$ cat src/rtl/square_float.sv
// Sequential IEEE-754 single-precision squarer using a 24-cycle shift-add mantissa multiplier.
// Define ROUND_NEAREST_EN for round-to-nearest-even in NORM; the default build truncates.
module square_float #(
    parameter int NUM_ITER = 24
) (
    input  logic        clk,
    input  logic        rst,
    input  logic        start,
    input  logic [31:0] u,
    output logic [31:0] out,
    output logic        done,
    output logic        ovf_flag,
    output logic        nan_flag
);

    typedef enum logic [2:0] {IDLE, LOAD, ITER, NORM, DONE} state_t;

    state_t      state;
    logic [30:0] u_reg;
    logic [23:0] mant;
    logic [4:0]  count;
    logic [47:0] acc;

    logic [9:0]  er_raw;
    logic [9:0]  er_fin;
    logic [22:0] frac_trunc;
    logic [22:0] frac_fin;
    logic        er_ovf;
    logic        er_unf;
`ifdef ROUND_NEAREST_EN
    logic        guard;
    logic        sticky;
    logic [23:0] rounded;
`else
    logic [21:0] unused_low;
`endif

    // Normaliser: the product of two 1.x mantissas lies in [1,4), so P[47] selects the shift.
    always_comb begin
        er_raw = {1'b0, u_reg[30:23], 1'b0} - 10'd127 + {9'd0, acc[47]};
        frac_trunc = acc[47] ? acc[46:24] : acc[45:23];
`ifdef ROUND_NEAREST_EN
        guard   = acc[47] ? acc[23] : acc[22];
        sticky  = acc[47] ? (|acc[22:0]) : (|acc[21:0]);
        rounded = {1'b0, frac_trunc} + {23'd0, guard & (sticky | frac_trunc[0])};
        frac_fin = rounded[22:0];
        er_fin   = er_raw + {9'd0, rounded[23]};
`else
        unused_low = acc[21:0];
        frac_fin   = frac_trunc;
        er_fin     = er_raw;
`endif
        er_ovf = $signed(er_fin) >= $signed(10'sd255);
        er_unf = $signed(er_fin) <= $signed(10'sd0);
    end

    always_ff @(posedge clk or negedge rst) begin
        if (!rst) begin
            state    <= IDLE;
            u_reg    <= '0;
            mant     <= '0;
            count    <= '0;
            acc      <= '0;
            out      <= '0;
            done     <= 1'b0;
            ovf_flag <= 1'b0;
            nan_flag <= 1'b0;
        end else begin
            done <= 1'b0;
            case (state)
                IDLE, DONE: begin
                    if (start) begin
                        u_reg    <= u[30:0];
                        ovf_flag <= 1'b0;
                        nan_flag <= 1'b0;
                        state    <= LOAD;
                    end else begin
                        state <= IDLE;
                    end
                end
                LOAD: begin
                    // Sign is dropped: a square is never negative.
                    if (u_reg[30:23] == 8'd0) begin
                        out   <= 32'h0000_0000;
                        done  <= 1'b1;
                        state <= DONE;
                    end else if (u_reg[30:23] == 8'hFF) begin
                        if (u_reg[22:0] != 23'd0) begin
                            out      <= 32'h7FC0_0000;
                            nan_flag <= 1'b1;
                        end else begin
                            out <= 32'h7F80_0000;
                        end
                        done  <= 1'b1;
                        state <= DONE;
                    end else begin
                        mant  <= {1'b1, u_reg[22:0]};
                        acc   <= '0;
                        count <= '0;
                        state <= ITER;
                    end
                end
                ITER: begin
                    if (mant[count])
                        acc <= acc + ({24'd0, mant} << count);
                    count <= count + 5'd1;
                    if (count == 5'(NUM_ITER - 1))
                        state <= NORM;
                end
                NORM: begin
                    if (er_ovf) begin
                        out      <= 32'h7F80_0000;
                        ovf_flag <= 1'b1;
                    end else if (er_unf) begin
                        out <= 32'h0000_0000;
                    end else begin
                        out <= {1'b0, er_fin[7:0], frac_fin};
                    end
                    done  <= 1'b1;
                    state <= DONE;
                end
                default: state <= IDLE;
            endcase
        end
    end

endmodule

$ cat config.mk
export PLATFORM = ihp-sg13g2
export DESIGN_NAME = square_float
export DESIGN_NICKNAME = d
export VERILOG_FILES = /design/src/rtl/square_float.sv
export SDC_FILE = /design/constraint.sdc
export NUM_CORES = 1
export LEC_CHECK = 0
export BUFFER_PORTS_ARGS = -buffer_cell sg13g2_buf_2
export CORE_MARGIN = 25
export CORE_UTILIZATION = 50
export DETAILED_ROUTE_END_ITERATION = 12
export PLACE_DENSITY = 0.68
export SYNTH_ARGS = -nofsm -noshare
export SYNTH_HDL_FRONTEND = slang
export SYNTH_SLANG_ARGS = --single-unit
$ cat constraint.sdc
create_clock -name clk -period 3.4 [get_ports clk]
set_input_delay 1.02 -clock clk [delete_from_list [all_inputs] [get_ports clk]]
set_output_delay 1.02 -clock clk [all_outputs]
set_load 0.03 [all_outputs]
* Word level (Yosys, flattened, before mapping)
Cells that the tools add are included.
** Cells by class
- Order comparisons :: 3
- Add/subtract/negate cells :: 4
- Shift operators :: 1
- Equality and inequality tests :: 15
- Bitwise logic cells :: 2
- Mux-type cells :: 31
- Reduce and logical (&&, ||, !) cells :: 15
** Operators with widths (count)
- 48-bit two-way mux :: 3
- 48-bit one-hot mux with 2 select lines :: 1
- 32-bit two-way mux :: 2
- 32-bit one-hot mux with 2 select lines :: 1
- 31-bit two-way mux :: 2
- 48-bit adder :: 1
- 24-bit by 5-bit left shift with 48-bit output :: 1
- 23-bit two-way mux :: 2
- 23-bit nonzero test :: 1
- 2-bit inequality test (second input constant) :: 8
- 3-bit one-hot mux with 4 select lines :: 1
- 10-bit by 1-bit adder with 10-bit output :: 1
- 10-bit by 9-bit greater-or-equal comparator with 1-bit output (second input constant) :: 1
- 10-bit by 1-bit <= comparator with 1-bit output (second input constant) :: 1
- 5-bit two-way mux :: 2
- 5-bit one-hot mux with 2 select lines :: 1
- 9-bit by 7-bit subtractor with 10-bit output (second input constant) :: 1
- 1-bit two-way mux :: 9
- 3-bit two-way mux :: 3
- 3-bit AND reduction :: 3
- 8-bit == test (second input constant) :: 1
- 8-bit zero test :: 1
- 2-bit nonzero test :: 4
- 3-bit by 2-bit == test with 1-bit output (second input constant) :: 2
- other kinds (14) :: 18
** Word-level totals
- Input port bits :: 35
- Output and inout port bits :: 35
- Register bits :: 146
- Word-level logic and storage cells :: 80

* Longest topological paths before layout
Gate-level depths: netlist of the first run.
- Word-level depth :: 6
- Gate-level depth with buffers :: 26
- Gate-level depth less buffers :: 17

* Least setup slack after synthesis of the first run
OpenSTA, ideal clock, no wires.
- Path type :: reg-to-reg
- Start point :: register count[1]
- End point :: register acc[40]
- Data arrival time :: 2.789 ns
- Setup time :: 0.128 ns
- Path buffers :: 7
- Slack :: 0.483 ns
- Required time :: 3.272 ns
- Cell stages (with the launch flop) :: 24
- Period minus slack after synthesis :: 2.917 ns
- Cells stage by stage :: dfrbpq_1 buf_16 buf_16 buf_8 mux4_1 mux4_1 and3_1 or4_1 buf_2 or4_1 buf_2 nor3_1 a221oi_1 a21o_2 buf_8 a22oi_1 nand3b_1 buf_1 nand2b_1 a21oi_1 o21ai_1 xnor2_1 or3_1 o21ai_1
** Between the ends
- Longest elaborated chain between the ends :: 4
- Elaborated cells on any way between the ends :: 8
- Classes of those cells :: add/sub: 1; eq/ne: 1; shift: 1; mux: 4; reduce/logical: 1
** Ends and longest elaborated chain
- from (decl) :: RTL line 21 : logic [4:0] count;
- from (signal assigned) :: RTL line 106 : count <= count + 5'd1;
- 24-bit by 5-bit left shift with 48-bit output or 1-bit binary-select mux with 5-bit select (tied branches) :: RTL line 105, 104
- 48-bit adder or 1-bit two-way mux (tied branches) :: RTL line 105, 104
- 48-bit two-way mux or 2-bit inequality test (tied branches)
- 48-bit one-hot mux with 2 select lines or 4-bit AND reduction (tied branches)
- to (signal assigned) :: RTL line 105 : acc <= acc + ({24'd0, mant} << count);
- to (decl) :: RTL line 22 : logic [47:0] acc;
Parallel ways exist; a longest one is shown, timed or not. The select of a mux whose other input is x is not followed.
A chain may end at the register's enable or synchronous reset.

* Worst setup path after layout of the first run
- Start point :: register count[0]
- End point :: register acc[35]
Same word-level chain as after synthesis.

==> results of run 1 <==
## how the worst min path moves through the flow
| stage | startpoint | to | slack [ns] | cells after the start |
|---|---|---|---|---|
| CTS | ovf_flag | ovf_flag | 0.30 | 2 |
| floorplan | acc[1] | acc[1] | 0.28 | 2 |
| global route | ovf_flag | ovf_flag | 0.32 | 2 |
| finish | out[22] | out[22] | 0.30 | 2 |
| global placement | nan_flag | nan_flag | 0.29 | 2 |
| detailed placement | ovf_flag | ovf_flag | 0.28 | 2 |
## Yosys cell counts, types with 13 or more instances
cell type        number  area [um2]
sg13g2_nor2b_1       32         290
sg13g2_buf_4         16         232
sg13g2_nor4_1        14         152
sg13g2_buf_2         35         318
sg13g2_mux4_1        43        1640
sg13g2_a221oi_1      17         247
sg13g2_inv_1         97         528
sg13g2_nand2_1      123         893
sg13g2_buf_1        146        1060
sg13g2_o21ai_1      151        1370
sg13g2_mux2_1       134        2430
sg13g2_dfrbpq_1     145        7100
sg13g2_xnor2_1       47         682
sg13g2_nor3_1        24         218
sg13g2_a21o_1        27         343
sg13g2_xor2_1        20         290
sg13g2_nand3b_1      14         178
sg13g2_nand3_1       38         345
sg13g2_nand2b_1      19         172
sg13g2_a21oi_1       67         608
sg13g2_or2_1         19         172
sg13g2_and2_1        39         354
sg13g2_a22oi_1       67         727
sg13g2_nand4_1       13         142
sg13g2_nor2_1        85         617
## power by group through the flow
stage	logic (W)	clock network, W	registers [W]
after global routing	0.00496	0.00215	0.00353
after CTS	0.00438	0.00207	0.00346
after global placement	0.00427	0	0.00346
after floorplan	0.00377	0	0.00324
final	0.00457	0.00205	0.00345
after detailed placement	0.00436	0	0.00347
## layer usage
layer | GRT usage [%] | routed length, um
Metal2 | 20.3 | 22100
Metal3 | 13.7 | 19800
Metal4 | 0.398 | 1930
Metal5 | 0 | 0
## cell type report
| type | count | area share [%] |
|---|---|---|
| sequential | 145 | 29.7 |
| clock inverter | 15 | 0.341 |
| timing repair buffer | 273 | 9.29 |
| clock buffer | 49 | 6.29 |
| inverter | 98 | 2.25 |
| multi-input combinational | 1031 | 52.1 |
| tie | 1 | 0.0304 |
## logic make-up (layout without fill, tap and decap cells)
logic type	count (synthesis)	count (layout)	synth area share, %
mux	178	178	18.6
buf+inv	306	435	11.1
simple gates	452	452	18.1
compound gates	334	334	15.3
other cells	1	1	0.0331
xor+xnor	67	67	4.43
flops	145	145	32.3
## stage by stage
step	cells	setup slack [ns]	utilization (%)	TNS (ns)
2_1_floorplan	1483	0.483	-	0
3_3_place_gp	1514	0.0882	50.6	0
3_5_place_dp	1514	0.00967	50.6	0
4_1_cts	1581	0.0346	54.3	0
5_1_grt	1612	-0.0236	55.1	-0.0519
6_report	1612	0.174	55.1	0
## worst max-delay path: cells and delay by family (launching register included)
family	cells	cell delay, ns
AOI/OAI and AO/OA	8	1.17
xor gates and xnor gates	1	0.13
buffers and inverters	4	0.70
DFF	1	0.22
muxes	1	0.22
and+or+nand+nor	6	0.69
## what timing repair did
| action | in CTS | in global routing |
|---|---|---|
| endpoints found under the setup margin | 1 | 19 |
| pin swaps | 1 | 19 |
| setup buffers | 3 | 31 |
| gates resized for setup | 0 | 25 |
==> results.md, run 1 <==
- The run finished, with violations left.
- The checks that failed: fanout limit.
- The standby leakage power is 1360 nW.
- The maximum level of the CTS H-tree is 5.
- The total global-route track usage is ~8.4%.
- The effective utilization at floorplan is about half.
- The endpoint of the worst setup timing path is acc[35].
- The number of DRC markers in iteration 0 is ~580.
- For the pin with the worst max-slew slack, the measured transition is 0.413 ns.
- The delay contributed by the slowest stage of the critical path is between 0.2 and 0.3 ns.
- The endpoint identified for the worst register-to-register timing path is acc[35].
- In this run the tightest slew margin relative to its limit is 83.5%.
- In this run switching power makes up approximately a third of total power.
- The number of global-route vias before repair is 10600.
- The fmax is about 0.31 GHz.
- The most critical setup path has its startpoint at count[0].
- The maximum root-to-sink buffer count is 3.
- The synthesized cell area is 0.0220 mm2.
- Data on the critical path arrives at its endpoint at 3.48 ns.
- The number of buffers created by CTS is slightly below 50.
- The library cell used as clock root buffer is sg13g2_buf_8.
- In the synthesized netlist, the number of instances is between 1000 and 1500.
- The kind of capture point of the worst setup path is a flop.
- The final worst hold slack is about 0.30 ns.
- For this design the top-level I/O count stands at 70.
- The worst register-to-register path has a setup slack of approximately 0.17 ns.
- At the later pin of the worst-skew pair, clock insertion delay measures around 0.37 ns.
- For the final database, setup skew stands at around 0.0076 ns.
- After detailed routing, the average wire length per cell comes to around 27 um.
- The final layout contains ~1600 nets.
- Counting stages on the worst path, the most repeated cell is sg13g2_a21o_1.
- Port buffering added 67 buffers.
- The number of nets handed over by synthesis was roughly 1500.
- The critical path start-end classification is flop to flop.
- The die footprint is approximately 0.067 mm2.
- For the worst setup path, the data required time is 3.66 ns.
- The filler cell count is between 2000 and 2500.
- The post-route netlist has 10.5% of its cells at a drive strength greater than 1.
- The sum of routed wire length over all layers is between 40 and 50 mm.
- The most common library cell in the layout ignoring fill and taps is sg13g2_buf_1.
- The most used flip-flop cell after synthesis is sg13g2_dfrbpq_1.
- The register with the most flip-flops in the layout has 48 of them.
- After detailed routing, the number of vias per cell comes to approximately 6.6.
- The first global-routing pass estimated 69.4 mm of wire.
- Entering global routing, the biggest net connects 17 pins.
- Of the synthesized area, sequential elements account for about 32%.
- The horizontal die dimension is between 200 and 300 um.
- In this run, synthesis produced a sequential element count of 145.
- The worst register-to-register path has a depth of 20.
- The number of setup violations in the final report is 0.
- The number of antenna diodes in the final layout is 0.
- The cell-internal power is 0.00658 W.
- The final route contains around 11000 vias.
- The critical path goes through buf_8, inv_1, buf_1, mux4_1, a221oi_1, nand2_1, nor2_1, nor3_1, a21o_1, a22oi_1, nor3_1, o21ai_1, buf_1, nand3_1, a21oi_1, nand2b_1, a21oi_1, xnor2_1, a21o_1, a21o_1.
- In this run, flip-flops and latches consume around a third of the power.
- The clock slew at the register clock pins of the worst setup and hold paths is 0.03 ns.
- The number of max-fanout violations in the final report came to 1.
- The switching power summed over all nets is between 0.003 and 0.004 W.
- The tap cell instance count is 0.
- The clock network power share is 20.3%.
- The wire-length estimate of the detail-placed layout is roughly 34 mm.
- After detailed routing, the number of remaining DRC violations is 0.
- The placer congestion estimate is 0.495.
- The reg-to-reg critical path startpoint is count[0].
- The final instance area is ~0.024 mm2.
- The final count of hold timing violations is 0.
- The final count of pins violating max slew is 0.
- For this run, the number of Yosys warnings is 1.
- The final global-route overflow total is 0.
- The initial antenna violation count is 0.
- Of all nets on the critical path, the largest fanout is 8.
- The startpoint type of the worst setup path is a flop.
- TritonCTS built the clock tree.
- The number of detailed-routing iterations run before antenna repair is 4.
- The quantity of hold-fixing buffers added after cts is 0.
- The synthesized netlist contains 39 unique library cells.
- The overall power is 0.0101 W.
- For this design the ratio of total power to cell area is approximately 420 mW/mm2.
- The total placed instance area is between 0.02 and 0.025 mm2.
- The growth of design area from synthesis to finish is 8.87%.
- The tool flagged a number of max-cap violations equal to 0.
- The number of standard-cell rows in the floorplan is 55.
- The largest individual stage delay along the critical path comes from the cell sg13g2_a221oi_1.
- The average instance area after synthesis is 14.8 um2.
- The classification of the worst-slack hold path is flop to flop.
- The sequential standard cell area is 0.00711 mm2.
- Of the available clock period, the critical path in the final layout requires a little over nine tenths.
- In the final layout, the multi-input gates occupy between 0.01 and 0.015 mm2.
- The clock drives around 150 sinks.
- The final critical-path required period is 3.23 ns.
- The height of the die is 260 um.
- In the layout the commonest cells are sg13g2_buf_1 (180), sg13g2_o21ai_1 (151), sg13g2_dfrbpq_1 (142).
- The placeable core area is ~0.043 mm2.
- Once detail routing completed, the nets flagged for antenna violations numbered 0.
- Across the VDD grid, the largest voltage drop is just under 7000 uV.
- The combinational share of power is between 40% and 50%.
(Power assumes the default switching activity.)
==> run 2, diff against run 1 <==
--- a/config.mk
+++ b/config.mk
@@ -5,11 +5,12 @@
 export SDC_FILE = /design/constraint.sdc
 export NUM_CORES = 1
 export LEC_CHECK = 0
+export ABC_AREA = 1
 export BUFFER_PORTS_ARGS = -buffer_cell sg13g2_buf_2
 export CORE_MARGIN = 25
-export CORE_UTILIZATION = 50
+export CORE_UTILIZATION = 55
 export DETAILED_ROUTE_END_ITERATION = 12
-export PLACE_DENSITY = 0.68
+export PLACE_DENSITY = 0.75
 export SYNTH_ARGS = -nofsm -noshare
 export SYNTH_HDL_FRONTEND = slang
 export SYNTH_SLANG_ARGS = --single-unit
==> run 2 against run 1 <==
  * The run still ends with fanout limit unresolved
  * Non-clock buffer count shrank 81
  * Power shrank 5.8%
  * Cell count grew 4.2%
  * Clock skew grew 0.0011 ns
  * Critical endpoint is now acc[45]
  * Largest cell class unchanged
  * Highest routed layer is now Metal5
==> results.md, run 2 <==
- Across the placement rows, the number of tap cells is 0.
- The most common cell type on the critical path is sg13g2_nand2_2.
- The post-detailed-placement half-perimeter wirelength is 27.9 mm.
- The worst setup path is launched from a flop.
- The slew at the pin closest to its max-slew limit is ~0.37 ns.
- The CTS sink count is 145.
- After detailed routing, the average wire length per cell comes to about 21 um.
- The antenna violation net count after detailed routing is 0.
- The endpoint of the worst setup timing path is acc[45].
- The synthesized cell area is approximately 0.018 mm2.
- The final-stage net count is 1701.
- By count the netlist is led by sg13g2_nand2_1 (286), sg13g2_o21ai_1 (232), sg13g2_inv_1 (200), sg13g2_dfrbpq_1 (145), sg13g2_nor2_1 (140).
- The growth of design area from synthesis to finish is 13.1%.
- sg13g2_nand2_1 is the most common cell in the netlist.
- At the end of routability-driven placement, the weighted congestion stood at a little over 0.5.
- The number of buffers created by CTS is between 40 and 50.
- The die footprint is 0.0543 mm2.
- The fmax is roughly 0.32 GHz.
- The initial antenna violation count is 0.
- The die is about 230 um wide.
- The kind of capture point of the worst setup path is a flop.
- The run finished, with violations left.
- The setup skew after layout is ~0.0088 ns.
- In the final layout, the share of cells above drive strength 1 is about an eighth.
- The number of port buffers is 67.
- The library cell used most frequently in the layout, excluding fill and tap cells, is sg13g2_nand2_1.
- The critical path start-end classification is flop to flop.
- The finished layout holds about 1700 standard cells, fillers aside.
- The checks that failed: fanout limit.
- The delay contributed by the slowest stage of the critical path is 0.25 ns.
- The ratio of routed vias to standard cells is just under 6.
- Power spread over the standard cell area amounts to 455 mW/mm2.
- In the finished design, the share of the clock period the worst path needs comes to 90.8%.
- The effective utilization at floorplan is 55.7%.
- The biggest area consumer among synthesized cells is sg13g2_dfrbpq_1.
- The flop and latch count out of synthesis is approximately 150.
- The via count of the routed design is roughly 9900.
- The total DRC errors in the routed layout is 0.
- The number of antenna cells inserted is 0.
- The H-tree was split into 5 levels.
- The standby leakage power is 877 nW.
- In this run the clock root is driven by a sg13g2_buf_8.
- The number of nets handed over by synthesis was 1525.
- The remaining max-slew budget at the tightest pin is between 80% and 90%.
- The number of setup violations in the final report is 0.
- A synthesized cell averages 12.4 um2.
- The top cell type by area accounts for just under 40% of the synthesized area.
- The sum of routed wire length over all layers is roughly 35 mm.
- The number of different library cells used by synthesis comes to 36.
- Data on the critical path arrives at its endpoint at around 3.3 ns.
- The maximum root-to-sink buffer count is 3.
- The cell count after synthesis came out at 1490.
- The number of max-fanout violations in the final report was 1.
- The number of standard-cell rows in the floorplan is between 40 and 50.
- Clock-pin slew was measured on the worst setup and hold paths at 0.03 ns.
- The floorplan step set the die height to about 230 um.
- The placeable core area is between 0.03 and 0.04 mm2.
- For the worst setup path, the data required time is ~3.6 ns.
- The number of detailed-routing iterations run before antenna repair is 5.
- The count of synthesis-stage warnings from yosys is 1.
- The critical path starts at count[0].
- Setup repair after global routing could not meet its margin everywhere.
- The filler cell count is around 1800.
- TritonCTS built the clock tree.
- Among all flip-flop cells after synthesis, the most frequent one is sg13g2_dfrbpq_1.
- The final global-route overflow total is 0.
- By area the synthesized netlist is led by sg13g2_dfrbpq_1 (39%), sg13g2_o21ai_1 (11%), sg13g2_nand2_1 (11%).
- The area used by multi-input combinational logic is 0.00941 mm2.
- The count of boundary I/O pins is 70.
- The worst hold path belongs to the class flop to flop.
- The number of maximum-capacitance violations is 0.
- After synthesis, flip-flops and latches occupy roughly two fifths of the total area.
- The worst register-to-register path has a depth of 39.
- The final count of hold timing violations came to 0.
- In the layout the commonest cells are sg13g2_nand2_1 (283), sg13g2_o21ai_1 (232), sg13g2_inv_1 (215).
- The clock latency reported for the late side of the worst-skew pair is 0.37 ns.
- Summing all flip-flop and latch instances after layout gives 0.00711 mm2.
- The flip-flop count of the largest register, all copies and words added is between 40 and 50.
- The highest net fanout along the worst path is 8.
- The total negative slack for setup checks is 0 ns.
- The number of global-route vias before repair was approximately 9600.
- The worst-case IR drop observed on VDD is about 16000 uV.
- The final count of pins violating max slew is 0.
- The number of placed cells counting well taps is between 1500 and 2000.
- The final critical-path required period is about 3.1 ns.
- The total global-route track usage is ~8.6%.
- The register-to-register setup slack is 0.31 ns.
- The global-route wire length before repair is 56.7 mm.
- On the critical path, the stage with the largest delay is an instance of sg13g2_dfrbpq_2.
- After the first detailed-routing iteration, the DRC count stood at ~560.
- The reg-to-reg critical path startpoint is count[0].
- The endpoint identified for the worst register-to-register timing path is acc[45].
- The pin count of the biggest net entering global routing is 17.
==> run 2: final cells by class <==
class	count	area share [%]
clock buffers	49	7.22
clock inverters	15	0.392
inverters	205	5.60
multi-input cells	1072	45.2
flip-flops and latches	145	34.1
tie cells	1	0.0348
repair buffers	192	7.47
==> run 2: critical path, delay by kind of cell (launching register included) <==
kind / cells / cell delay (ns)
compound gates: 1 / 0.09
buf+inv: 2 / 0.15
flops: 1 / 0.25
simple gates: 36 / 2.46
==> run 2: timing repair <==
action	4_1_cts	5_1_grt
setup buffers	0	6
resized for setup	0	23
hold buffers	0	0
hold endpoints to repair	0	0
setup endpoints to repair	0	12
==> run 2: how the worst min path moves through the flow <==
stage,startpoint,endpoint,slack (ns),depth (start not counted)
6_report,mant[13],mant[13],0.29,2
2_1_floorplan,mant[10],mant[10],0.27,2
4_1_cts,mant[13],mant[13],0.29,2
3_5_place_dp,mant[13],mant[13],0.28,2
5_1_grt,out[8],out[8],0.31,2
3_3_place_gp,nan_flag,nan_flag,0.28,2
==> run 2: power breakdown <==
| group | internal (W) | switching [W] |
|---|---|---|
| Clock | 0.00141 | 0.000614 |
| Sequential | 0.00323 | 0.000246 |
| Combinational | 0.00138 | 0.00261 |
| Total | 0.00602 | 0.00347 |
==> run 2: cells by family (layout without fill, tap and decap cells) <==
| group | after synthesis | in the layout | synth area share [%] |
|---|---|---|---|
| and+or+nand+nor | 673 | 673 | 29.9 |
| AOI/OAI and AO/OA | 379 | 379 | 19.3 |
| buffers and inverters | 272 | 461 | 10.5 |
| DFF | 145 | 145 | 38.5 |
| muxes | 11 | 11 | 1.08 |
| xor gates and xnor gates | 9 | 9 | 0.709 |
| other | 1 | 1 | 0.0394 |
==> run 2: routing by layer <==
| layer | global-route usage (%) | wire length [um] | vias up |
|---|---|---|---|
| Metal3 | 14.3 | 16100 | 246 |
| Metal2 | 20.6 | 17500 | 4321 |
| Metal5 | 0 | 37 | - |
| Metal4 | 0.104 | 1460 | 4 |
| Metal1 | - | - | 5289 |
==> run 2: metrics by stage <==
stage	hold slack [ns]	power (W)	worst slack [ns]	cell area (um2)	utilization (%)
after CTS	0.289	0.00942	0.172	20700	62.6
final	0.287	0.00949	0.311	20800	63.0
after detailed placement	0.282	0.00736	0.200	19100	57.8
after global placement	0.282	0.00726	0.233	19100	57.8
after global routing	0.309	0.0101	-0.0291	20800	63.0
after floorplan	0.268	0.00646	0.703	18400	-
==> run 3, diff against run 2 <==
--- a/config.mk
+++ b/config.mk
@@ -7,10 +7,12 @@
 export LEC_CHECK = 0
 export ABC_AREA = 1
 export BUFFER_PORTS_ARGS = -buffer_cell sg13g2_buf_2
+export CAP_MARGIN = 25
 export CORE_MARGIN = 25
 export CORE_UTILIZATION = 55
+export CTS_BUF_LIST = sg13g2_buf_16
 export DETAILED_ROUTE_END_ITERATION = 12
-export PLACE_DENSITY = 0.75
+export PLACE_DENSITY_LB_ADDON = 0.3
 export SYNTH_ARGS = -nofsm -noshare
 export SYNTH_HDL_FRONTEND = slang
 export SYNTH_SLANG_ARGS = --single-unit
==> run 3 against run 2 <==
  * The flow still finishes with violations (fanout limit)
  * First-iteration DRC count decreased by 3.2%
  * Power increased by 9.1%
  * Sequential power barely moved
  * Combinational power hardly changed
  * Fmax down 3.4%
  * Die area unchanged
  * Wire length up 4.1%
  * Cell count is 0.54% higher
  * Critical path depth is 3 lower
  * Clock power grew 40%
  * Design area increased by 3.7%
  * Critical endpoint is now acc[42]
  * Largest power group unchanged
  * Highest routed layer unchanged
==> results.md, run 3 (synthesis gave the netlist of run 2 again) <==
- The pin count of the biggest net entering global routing is 17.
- The final count of hold timing violations is 0.
- The total global-route track usage is about 8.9%.
- The maximum root-to-sink buffer count is 3.
- CTS built an H-tree with a depth of 5.
- Once detail routing completed, the nets flagged for antenna violations numbered 0.
- The standby leakage power is 860 nW.
- VDD sags by at most about 32000 uV.
- The floorplan step set the die height to about 230 um.
- The clock slew at the register clock pins of the worst setup and hold paths is roughly 0.020 ns.
- The number of standard-cell rows in the floorplan is between 40 and 50.
- The number of port buffers is 67.
- The count of boundary I/O pins is 70.
- The global-route wire length before repair is around 60 mm.
- The net count of the finished layout is around 1700.
- The final count of pins violating max slew is 0.
- The critical path start-end classification is flop to flop.
- From synthesis to final layout, the design area changed by 17.2%.
- The tap cell instance count is 0.
- At the worst endpoint, the required time is approximately 3.6 ns.
- The delay contributed by the slowest stage of the critical path is about 0.26 ns.
- The classification of the worst-slack hold path is flop to flop.
- The sum of routed wire length over all layers is approximately 37 mm.
- The initial utilization of the core area, before any placement, comes to between 50 and 60%.
- TritonCTS built the clock tree.
- The clock latency reported for the late side of the worst-skew pair is between 0.2 and 0.3 ns.
- The first TritonRoute pass finished after 4 iterations.
- The most common library cell in the layout ignoring fill and taps is sg13g2_nand2_1.
- The routed design uses roughly 16 mm of Metal3 wire.
- The die covers between 0.05 and 0.06 mm2.
- The total placed instance area is 0.0191 mm2.
- Max-cap violations in this run came to 0.
- The checks that failed: fanout limit.
- The cell with the biggest individual delay on the critical path is sg13g2_dfrbpq_2.
- The post-route Metal2 wirelength is 18.5 mm.
- The number of max-fanout violations in the final report is 1.
- In this run, the number of DRC markers left after iteration 0 of detailed routing was between 500 and 600.
- The number of global-route vias before repair is a little under 10000.
- Along the worst path, the maximum fanout reaches 8.
- The number of setup violations in the final report is 0.
- The worst setup slack after layout is 0.204 ns.
- The final global-route overflow total is 0.
- After routing the design area is between 0.02 and 0.025 mm2.
- CTS saw between 100 and 150 sinks.
- The total negative slack for setup checks is 0 ns.
- The worst-case setup slack after placement is 0.113 ns.
- The setup check on the worst reg-to-reg path leaves a slack of a little over 0.2 ns.
- The number of antenna cells inserted is 0.
- The worst setup path is launched from a flop.
- The average detailed-routed wire length per instance is about 22 um.
- The slew at the pin closest to its max-slew limit is approximately 0.49 ns.
- The region available for standard cell placement spans approximately 0.033 mm2.
- The critical path data arrival time is approximately 3.4 ns.
- For this run, the top clock speed supported by timing is 0.313 GHz.
- Dividing the detail-routed via count by the number of cells gives roughly 5.9.
- The filler cell count is approximately 1700.
- The register with the most flip-flops in the layout has 48 of them.
- The setup skew after layout is about 0.0074 ns.
- The number of clock buffers added by TritonCTS is 49.
- After layout, the worst path uses 94.0% of the clock period.
- The wire length on Metal4 is ~1.8 mm.
- Detailed routing inserted a total of between 10000 and 15000 vias.
- After legalization and detailed placement, the total HPWL measured around 28 mm.
- The final worst hold slack is between 0.2 and 0.3 ns.
- Power spread over the standard cell area amounts to about 480 mW/mm2.
- CTS placed an instance of sg13g2_buf_16 at the clock tree root.
- The initial antenna violation count came to 0.
- The worst path needs roughly 3.2 ns of the cycle, external delays included.
- For this run, design rule violations remaining after detail routing come to 0.
- The placer congestion estimate is approximately 0.52.
- The remaining max-slew budget at the tightest pin is around four fifths.
- The horizontal die dimension is 233 um.
- The most common cell type on the critical path is sg13g2_nand2_2.
- In the final layout, the share of cells above drive strength 1 is around 12%.
- The worst setup path is captured at a flop.
- Leaving out fill and tap cells, the most frequent cells in the layout are sg13g2_nand2_1 (282), sg13g2_o21ai_1 (232), sg13g2_inv_1 (215).
- The flow ran to the end, but the final reports show violations.
## run 3: final cells by class
type	instances	area, um2	area share (%)
multi-input cells	1072	9410	43.6
tie cells	1	7.26	0.0336
repair buffers	201	1600	7.42
inverters	205	1170	5.40
clock inverters	15	81.6	0.378
flip-flops and latches	145	7110	32.9
clock buffers	49	2220	10.3
## run 3: stage by stage
stage | power [W] | std cells | util (%)
after global routing | 0.0110 | 1688 | 65.3
after CTS | 0.0102 | 1670 | 64.7
after global placement | 0.00724 | 1606 | 57.8
after floorplan | 0.00646 | 1490 | -
after detailed placement | 0.00734 | 1606 | 57.8
final | 0.0104 | 1688 | 65.3
## run 3: power breakdown
part,switching [W],internal (W),total [W]
Sequential,0.000259,0.00323,0.00349
Combinational,0.00263,0.00140,0.00403
Clock,0.000736,0.00210,0.00283
## run 3: worst paths after layout
| kind | startpoint | to | depth (start not counted) |
|---|---|---|---|
| max | count[1] | acc[42] | 36 |
| min | mant[13] | mant[13] | 2 |
| max reg2reg | count[1] | acc[42] | 36 |
| min reg2reg | mant[13] | mant[13] | 2 |
| max in group asynchronous | rst | acc[12] | 4 |
| min in group asynchronous | rst | out[23] | 1 |
## run 3: critical path, delay by kind of cell (launching register included)
family,cells,cell delay (ns)
DFF,1,0.26
buffers and inverters,4,0.35
AOI/OAI and AO/OA,5,0.52
xor gates and xnor gates,1,0.10
and+or+nand+nor,26,1.77
## run 3: layer usage
| metal | up-vias | part of all wire, % | global-route usage, % |
|---|---|---|---|
| Metal2 | 4445 | 51 | 21.6 |
| Metal4 | 3 | 5.1 | 0.400 |
| Metal3 | 265 | 44 | 14.3 |
| Metal5 | - | 0.041 | 0 |
| Metal1 | 5310 | - | - |
## run 3: repair_timing
item / CTS / global route
hold buffers: 0 / 0
gates resized for setup: 0 / 15
endpoints found under the hold margin: 0 / 0
endpoints found under the setup margin: 0 / 12
setup buffers: 0 / 18
